$ cat src/rtl/prio_q_kv_if.sv
// prio_q_kv_if: bundles the command and status signals of the prio_q_kv
// sorted priority queue.
//   master modport (queue user): drives enq, deq, inp_key, inp_pay, clr_err;
//                                observes out_key, out_pay, out_valid, count,
//                                full, empty, err_ovf, err_udf.
//   slave modport (the queue):   the mirror image of master.
interface prio_q_kv_if #(
  parameter int KEY_W      = 16,
  parameter int PAY_W      = 16,
  parameter int DEPTH_LOG2 = 3
);
  logic                  enq;
  logic                  deq;
  logic                  clr_err;
  logic [KEY_W-1:0]      inp_key;
  logic [PAY_W-1:0]      inp_pay;
  logic [KEY_W-1:0]      out_key;
  logic [PAY_W-1:0]      out_pay;
  logic                  out_valid;
  logic [DEPTH_LOG2:0]   count;
  logic                  full;
  logic                  empty;
  logic                  err_ovf;
  logic                  err_udf;

  modport master (
    output enq, deq, clr_err, inp_key, inp_pay,
    input  out_key, out_pay, out_valid, count, full, empty, err_ovf, err_udf
  );

  modport slave (
    input  enq, deq, clr_err, inp_key, inp_pay,
    output out_key, out_pay, out_valid, count, full, empty, err_ovf, err_udf
  );
endinterface

$ cat src/rtl/prio_q_kv.sv
// prio_q_kv: min-priority queue of (key, payload) pairs held in a sorted
// register array. slot[0] always holds the smallest key and drives the head
// outputs directly. Equal keys leave in arrival order.
// Ports:
//   CLK    - rising-edge clock
//   rst_n  - asynchronous active-low reset, clears all contents and flags
//   bus    - prio_q_kv_if.slave: enq/deq/clr_err commands, inp_key/inp_pay
//            insert data, out_key/out_pay/out_valid head, count/full/empty
//            status, sticky err_ovf/err_udf flags
module prio_q_kv #(
  parameter int KEY_W      = 16,
  parameter int PAY_W      = 16,
  parameter int DEPTH_LOG2 = 3
) (
  input  logic        CLK,
  input  logic        rst_n,
  prio_q_kv_if.slave  bus
);
  localparam int DEPTH = 1 << DEPTH_LOG2;
  localparam int CNT_W = DEPTH_LOG2 + 1;

  logic [KEY_W-1:0] key_q    [DEPTH];
  logic [KEY_W-1:0] key_d    [DEPTH];
  logic [KEY_W-1:0] base_key [DEPTH];
  logic [PAY_W-1:0] pay_q    [DEPTH];
  logic [PAY_W-1:0] pay_d    [DEPTH];
  logic [PAY_W-1:0] base_pay [DEPTH];
  logic [DEPTH-1:0] vld_q;
  logic [DEPTH-1:0] vld_d;
  logic [DEPTH-1:0] base_vld;
  logic [DEPTH-1:0] le;
  logic [DEPTH-1:0] take_new;
  logic [DEPTH-1:0] take_prev;

  logic [CNT_W-1:0] count_q;
  logic [CNT_W-1:0] count_d;
  logic             err_ovf_q;
  logic             err_ovf_d;
  logic             err_udf_q;
  logic             err_udf_d;

  logic full_w;
  logic empty_w;
  logic do_enq;
  logic do_deq;
  logic ovf_set;
  logic udf_set;

  assign full_w  = (count_q == CNT_W'(DEPTH));
  assign empty_w = (count_q == '0);

  // A deq frees the slot an enq needs, so a full queue still accepts a
  // simultaneous enq+deq. A deq on an empty queue is ignored.
  assign do_deq  = bus.deq && !empty_w;
  assign do_enq  = bus.enq && (!full_w || bus.deq);
  assign ovf_set = bus.enq && full_w && !bus.deq;
  assign udf_set = bus.deq && empty_w;

  assign count_d   = count_q + CNT_W'(do_enq) - CNT_W'(do_deq);
  // A same-cycle error event wins over the clear.
  assign err_ovf_d = ovf_set || (err_ovf_q && !bus.clr_err);
  assign err_udf_d = udf_set || (err_udf_q && !bus.clr_err);

  // Two-stage update per slot: first the optional shift-down for deq
  // (base_*), then the insertion into that base array. Empty slots are kept
  // at zero so the head reads 0 whenever the queue is empty.
  for (genvar gi = 0; gi < DEPTH; gi++) begin : g_slot
    if (gi < DEPTH - 1) begin : g_base_mid
      assign base_key[gi] = do_deq ? key_q[gi+1] : key_q[gi];
      assign base_pay[gi] = do_deq ? pay_q[gi+1] : pay_q[gi];
      assign base_vld[gi] = do_deq ? vld_q[gi+1] : vld_q[gi];
    end else begin : g_base_top
      assign base_key[gi] = do_deq ? '0 : key_q[gi];
      assign base_pay[gi] = do_deq ? '0 : pay_q[gi];
      assign base_vld[gi] = do_deq ? 1'b0 : vld_q[gi];
    end

    // Entries with key <= new key stay in place; the new entry lands just
    // after the last of them, which keeps equal keys in FIFO order. Since
    // the array is sorted, le is a run of ones starting at slot 0.
    assign le[gi] = base_vld[gi] && (base_key[gi] <= bus.inp_key);

    if (gi == 0) begin : g_ins_head
      assign take_new[gi]  = do_enq && !le[gi];
      assign take_prev[gi] = 1'b0;
      assign key_d[gi] = take_new[gi] ? bus.inp_key : base_key[gi];
      assign pay_d[gi] = take_new[gi] ? bus.inp_pay : base_pay[gi];
      assign vld_d[gi] = take_new[gi] | base_vld[gi];
    end else begin : g_ins_body
      assign take_new[gi]  = do_enq && !le[gi] && le[gi-1];
      assign take_prev[gi] = do_enq && !le[gi] && !le[gi-1];
      assign key_d[gi] = take_new[gi]  ? bus.inp_key    :
                         take_prev[gi] ? base_key[gi-1] : base_key[gi];
      assign pay_d[gi] = take_new[gi]  ? bus.inp_pay    :
                         take_prev[gi] ? base_pay[gi-1] : base_pay[gi];
      assign vld_d[gi] = take_new[gi]  ? 1'b1           :
                         take_prev[gi] ? base_vld[gi-1] : base_vld[gi];
    end
  end

  always_ff @(posedge CLK or negedge rst_n) begin
    if (!rst_n) begin
      for (int i = 0; i < DEPTH; i++) begin
        key_q[i] <= '0;
        pay_q[i] <= '0;
      end
      vld_q     <= '0;
      count_q   <= '0;
      err_ovf_q <= 1'b0;
      err_udf_q <= 1'b0;
    end else begin
      for (int i = 0; i < DEPTH; i++) begin
        key_q[i] <= key_d[i];
        pay_q[i] <= pay_d[i];
      end
      vld_q     <= vld_d;
      count_q   <= count_d;
      err_ovf_q <= err_ovf_d;
      err_udf_q <= err_udf_d;
    end
  end

  assign bus.out_key   = key_q[0];
  assign bus.out_pay   = pay_q[0];
  assign bus.out_valid = vld_q[0];
  assign bus.count     = count_q;
  assign bus.full      = full_w;
  assign bus.empty     = empty_w;
  assign bus.err_ovf   = err_ovf_q;
  assign bus.err_udf   = err_udf_q;
endmodule

$ cat src/flat_wrapper.sv
// flat-port wrapper written by rule: the top's interface ports become plain ports
module prio_q_kv_flat 
#(
  parameter int KEY_W      = 16,
  parameter int PAY_W      = 16,
  parameter int DEPTH_LOG2 = 3
)
  (CLK, rst_n, bus_enq, bus_deq, bus_clr_err, bus_inp_key, bus_inp_pay, bus_out_key, bus_out_pay, bus_out_valid, bus_count, bus_full, bus_empty, bus_err_ovf, bus_err_udf);
  prio_q_kv_if #(.KEY_W(KEY_W), .PAY_W(PAY_W), .DEPTH_LOG2(DEPTH_LOG2)) bus_i ();
  input  logic CLK;
  input  logic rst_n;
  input wire logic [$bits(bus_i.enq)-1:0] bus_enq;
  input wire logic [$bits(bus_i.deq)-1:0] bus_deq;
  input wire logic [$bits(bus_i.clr_err)-1:0] bus_clr_err;
  input wire logic [$bits(bus_i.inp_key)-1:0] bus_inp_key;
  input wire logic [$bits(bus_i.inp_pay)-1:0] bus_inp_pay;
  output wire logic [$bits(bus_i.out_key)-1:0] bus_out_key;
  output wire logic [$bits(bus_i.out_pay)-1:0] bus_out_pay;
  output wire logic [$bits(bus_i.out_valid)-1:0] bus_out_valid;
  output wire logic [$bits(bus_i.count)-1:0] bus_count;
  output wire logic [$bits(bus_i.full)-1:0] bus_full;
  output wire logic [$bits(bus_i.empty)-1:0] bus_empty;
  output wire logic [$bits(bus_i.err_ovf)-1:0] bus_err_ovf;
  output wire logic [$bits(bus_i.err_udf)-1:0] bus_err_udf;
  assign bus_i.enq = bus_enq;
  assign bus_i.deq = bus_deq;
  assign bus_i.clr_err = bus_clr_err;
  assign bus_i.inp_key = bus_inp_key;
  assign bus_i.inp_pay = bus_inp_pay;
  assign bus_out_key = bus_i.out_key;
  assign bus_out_pay = bus_i.out_pay;
  assign bus_out_valid = bus_i.out_valid;
  assign bus_count = bus_i.count;
  assign bus_full = bus_i.full;
  assign bus_empty = bus_i.empty;
  assign bus_err_ovf = bus_i.err_ovf;
  assign bus_err_udf = bus_i.err_udf;
  prio_q_kv #(.KEY_W(KEY_W), .PAY_W(PAY_W), .DEPTH_LOG2(DEPTH_LOG2)) u_core (.CLK(CLK), .rst_n(rst_n), .bus(bus_i));
endmodule
$ cat config.mk
export PLATFORM = asap7
export DESIGN_NAME = prio_q_kv_flat
export DESIGN_NICKNAME = d
export VERILOG_FILES = /design/src/rtl/prio_q_kv_if.sv /design/src/rtl/prio_q_kv.sv /design/src/flat_wrapper.sv
export SDC_FILE = /design/constraint.sdc
export NUM_CORES = 1
export LEC_CHECK = 0
export BUFFER_PORTS_ARGS = -buffer_cell BUFx2_ASAP7_75t_R
export CORE_UTILIZATION = 40
export CORNER = TC
export CTS_BUF_LIST = BUFx4_ASAP7_75t_R
export CTS_CLUSTER_SIZE = 25
export DETAILED_ROUTE_END_ITERATION = 10
export GPL_ROUTABILITY_DRIVEN = 0
export MAX_ROUTING_LAYER = M5
export PLACE_DENSITY = 0.57
export SLEW_MARGIN = 25
export SYNTH_ARGS = -nofsm -noshare
export SYNTH_HDL_FRONTEND = slang
export SYNTH_SLANG_ARGS = --single-unit
$ cat constraint.sdc
# times in ps, capacitances in fF
create_clock -name CLK -period 960 [get_ports CLK]
set_clock_uncertainty 15 [all_clocks]
set_input_delay 96 -clock CLK [delete_from_list [all_inputs] [get_ports CLK]]
set_output_delay 96 -clock CLK [all_outputs]
set_load 5 [all_outputs]
==> metrics.csv <==
stage,metric,value,unit
die,core-area,851.9,µm²
timing,rsz0062_at_grt,false,
place,dp_slack,201.9,ps
logic_synthesis,synth-seq-cells,270,
timing,post-route-min-period,793.1,ps
timing,hold_violations,0,
min_path,hold_path_class,in2reg,
detailed_routing,final_antenna_net_count,0,
global_route,grt_max_degree,109,
detailed_routing,vias,26090,
cts,h-tree-depth,2,
global_route,overflow,0,
cts,cts_root_buf,BUFx4,
logic_synthesis,synth_compound_area_frac,0.3510,
logic_synthesis,syn_area,342.7,µm²
global_route,first_global_vias,24100,
cts,cts_resized,0,
logic_synthesis,synthAdderAreaFrac,0.01170,
cts,clock_latency,107,ps
critical_path,path_class,reg2reg,
critical_path,cp-end-kind,register,
detailed_routing,drtIter0Drc,590,
cells_and_area,antenna_cells,0,
timing,slew_headroom,0.3705,
critical_path,crit_path_start_kind,register,
power_and_ir_drop,vdd_drop_max,0.002223,V
logic_synthesis,yosys.area.top_type,DFFASRHQNx1,
cells_and_area,nets,2843,
critical_path,critPathRequiredTime,1043,ps
logic_synthesis,yosysSeqAreaShare,0.2986,
detailed_routing,wl_m3,4520,µm
cells_and_area,multi_input_area,210.2,µm²
die,rows,108,
cells_and_area,drive_gt1_frac,0.3291,
logic_synthesis,synth_top_area_share,0.2986,
logic_synthesis,syn_avg_cell_area,0.1305,µm²
global_route,grt_pass1_wl,13110,µm
cts,path_clk_slew,17,ps
die,die_width,31.27,µm
min_path,holdPathEnd,u_core.bus.out_pay[13]$_DFF_PN0_,
place,dp_hpwl,5934,µm
cts,clock-sinks,270,
detailed_routing,avgRoutedWirePerCell,2.792,µm
die,dieArea,977.9,µm²
cts,cts_setup_buffers,0,
timing,setup_viol,0,
timing,setup_ws,166.9,ps
detailed_routing,viasPerCell,8.385,
critical_path,reg2reg_depth,14,
detailed_routing,dr.pass1.iters,4,
place,post_dp_cell_area,350.4,µm²
cts,cts_buffer_depth,3,
power_and_ir_drop,power.leakage,236.5,nW
logic_synthesis,yosysWarningCount,1,
cells_and_area,fin_area,361.6,µm²
run_status,status,"finished, final reports clean",
timing,worstMarginPinSlew,201.4,ps
logic_synthesis,synth_flop_cell,DFFASRHQNx1,
cells_and_area,fill_cells,4419,
die,start_util,0.4023,
critical_path,r2r-end,u_core.pay_q[55]$_DFF_PN0_,
global_route,grt_usage,0.1361,
logic_synthesis,ys_types,49,
critical_path,crit_arrival,876,ps
critical_path,crit-reg2reg-launch,u_core.bus.count[3]$_DFF_PN0_,
detailed_routing,route.detailed.drc,0,
power_and_ir_drop,power.density,7755,nW/µm²
timing,hold_slack,10.54,ps
place,portBuffers,77,
die,die_h,31.27,µm
cells_and_area,synthToLayoutAreaGrowth,5.522,%
logic_synthesis,synth_simple_gate_area_frac,0.2252,
critical_path,r2r_setup_slack,167,ps
logic_synthesis,netlist_instances,2626,
cts,numCtsBuffers,53,
logic_synthesis,synth_comb_area_leader,compound AO/OA/AOI/OAI gates,
job,maxCapViolCount,0,
min_path,worstHoldPathCells,2,
logic_synthesis,yosys.area_share.xor_xnor,0.02527,
detailed_routing,top_layer,M5,
detailed_routing,drt-m2-wl,3243,µm
timing,max_freq,1.261,GHz
cells_and_area,seq_area,102.4,µm²
min_path,hold_start,bus_inp_pay[13],
timing,finalMaxSlewViolations,0,
cts,cts_tree,built,
critical_path,worstPathMaxFanout,108,
logic_synthesis,synth.top_cells.by_area,"DFFASRHQNx1, AO21x1, OA21x2, AND2x2, OA31x2",
detailed_routing,wl_m4,710,µm
logic_synthesis,synthArstFlopShare,1.000,
detailed_routing,routed_wl,8688,µm
cts,cts_hold_buf,5,
timing,setup_tns,0,ps
timing,period_share,0.8262,
die,io_pins,78,
## worst max path at each step
stage                                  start                          end  slack (ps)  cells after the start
4_1_cts        u_core.bus.count[3]$_DFF_PN0_   u_core.pay_q[58]$_DFF_PN0_         213                     14
5_1_grt        u_core.bus.count[3]$_DFF_PN0_   u_core.pay_q[55]$_DFF_PN0_         169                     14
6_report       u_core.bus.count[3]$_DFF_PN0_   u_core.pay_q[55]$_DFF_PN0_         167                     14
3_3_place_gp                         bus_deq   u_core.pay_q[55]$_DFF_PN0_         211                     14
2_1_floorplan                        bus_deq  u_core.key_q[103]$_DFF_PN0_         428                     13
3_5_place_dp                         bus_deq   u_core.pay_q[84]$_DFF_PN0_         202                     13
## cell usage after synthesis, drive strengths merged, types with 77 or more instances
library cell,count
AND2,220
AND3,92
AO21,297
AO22,77
AOI21,83
BUF,272
DFFASRHQN,270
INV,183
NAND2,142
NOR2,122
OA21,213
OAI21,77
OR3,84
## per-layer routing
metal / track usage / vias to the layer above
M1: - / 9353
M2: 0.2358 / 15190
M3: 0.2293 / 1372
M4: 0.02238 / 175
M5: 0.01768 / 0
M6: - / 0
M7: - / -
## stage by stage
stage,utilization,total power [mW],instances
after floorplan,-,2.355,2895
after global placement,0.4113,2.495,3007
after detailed placement,0.4113,2.507,3007
after CTS,0.4221,2.795,3103
after global routing,0.4245,2.911,3112
final,0.4245,2.804,3112
## final cells by class
| cell class | instances | share of cell area |
|---|---|---|
| tie | 270 | 0.03266 |
| sequential | 270 | 0.2830 |
| inverter | 183 | 0.02229 |
| clock inverter | 10 | 0.001613 |
| tap | 271 | 0.02185 |
| clock buffer | 81 | 0.02286 |
| timing repair buffer | 127 | 0.03455 |
| multi-input combinational | 1900 | 0.5812 |
## flip-flops by register name, indices dropped and copies added, names as in the netlist
name	cells
u_core.bus.out_pay	16
u_core.key_q	112
u_core.bus.err_ovf	1
u_core.bus.err_udf	1
u_core.bus.count	4
u_core.vld_q	8
u_core.pay_q	112
u_core.bus.out_key	16
## placed cells by master (no fill, tap or decap), types with 29 or more instances in the layout
| master | n |
|---|---|
| NOR3x1 | 47 |
| AND2x2 | 219 |
| AO22x1 | 77 |
| DFFASRHQNx1 | 270 |
| OR2x2 | 45 |
| OA31x2 | 76 |
| AOI21x1 | 83 |
| NAND2x1 | 142 |
| OAI21x1 | 77 |
| AOI221x1 | 33 |
| AO21x1 | 295 |
| OR3x1 | 84 |
| MAJx2 | 29 |
| TIEHIx1 | 270 |
| INVx1 | 182 |
| BUFx4 | 81 |
| NOR2x1 | 121 |
| XNOR2x2 | 53 |
| OR4x1 | 33 |
| AND3x1 | 91 |
| BUFx2 | 83 |
| OA21x2 | 213 |
| OA211x2 | 30 |
## logic make-up after synthesis
| kind of cell | after synthesis |
|---|---|
| AO/OA/AOI/OAI | 993 |
| AND/OR/NAND/NOR | 823 |
| buffers and inverters | 455 |
| flip-flops | 270 |
| XOR/XNOR | 54 |
| adder cells (fa/ha/maj) | 30 |
| other | 1 |
## worst max-delay path, stage by stage, from the launching register on
cell and delay (ps):
DFFASRHQNx1 78, AND4x1 50, BUFx10 56, BUFx6f 58, OAI21x1 26, AO33x2 48, OR4x1 44, OR5x1 57
AO221x1 34, AO21x1 27, AOI21x1 58, BUFx10 52, BUFx3 48, AOI21x1 16, OA31x2 29
## power breakdown
| part | switching, mW | internal, mW |
|---|---|---|
| Sequential | 0.138 | 0.594 |
| Clock | 0.135 | 0.151 |
| Combinational | 0.942 | 0.844 |
No activity file was read; power rests on OpenSTA's default activity.
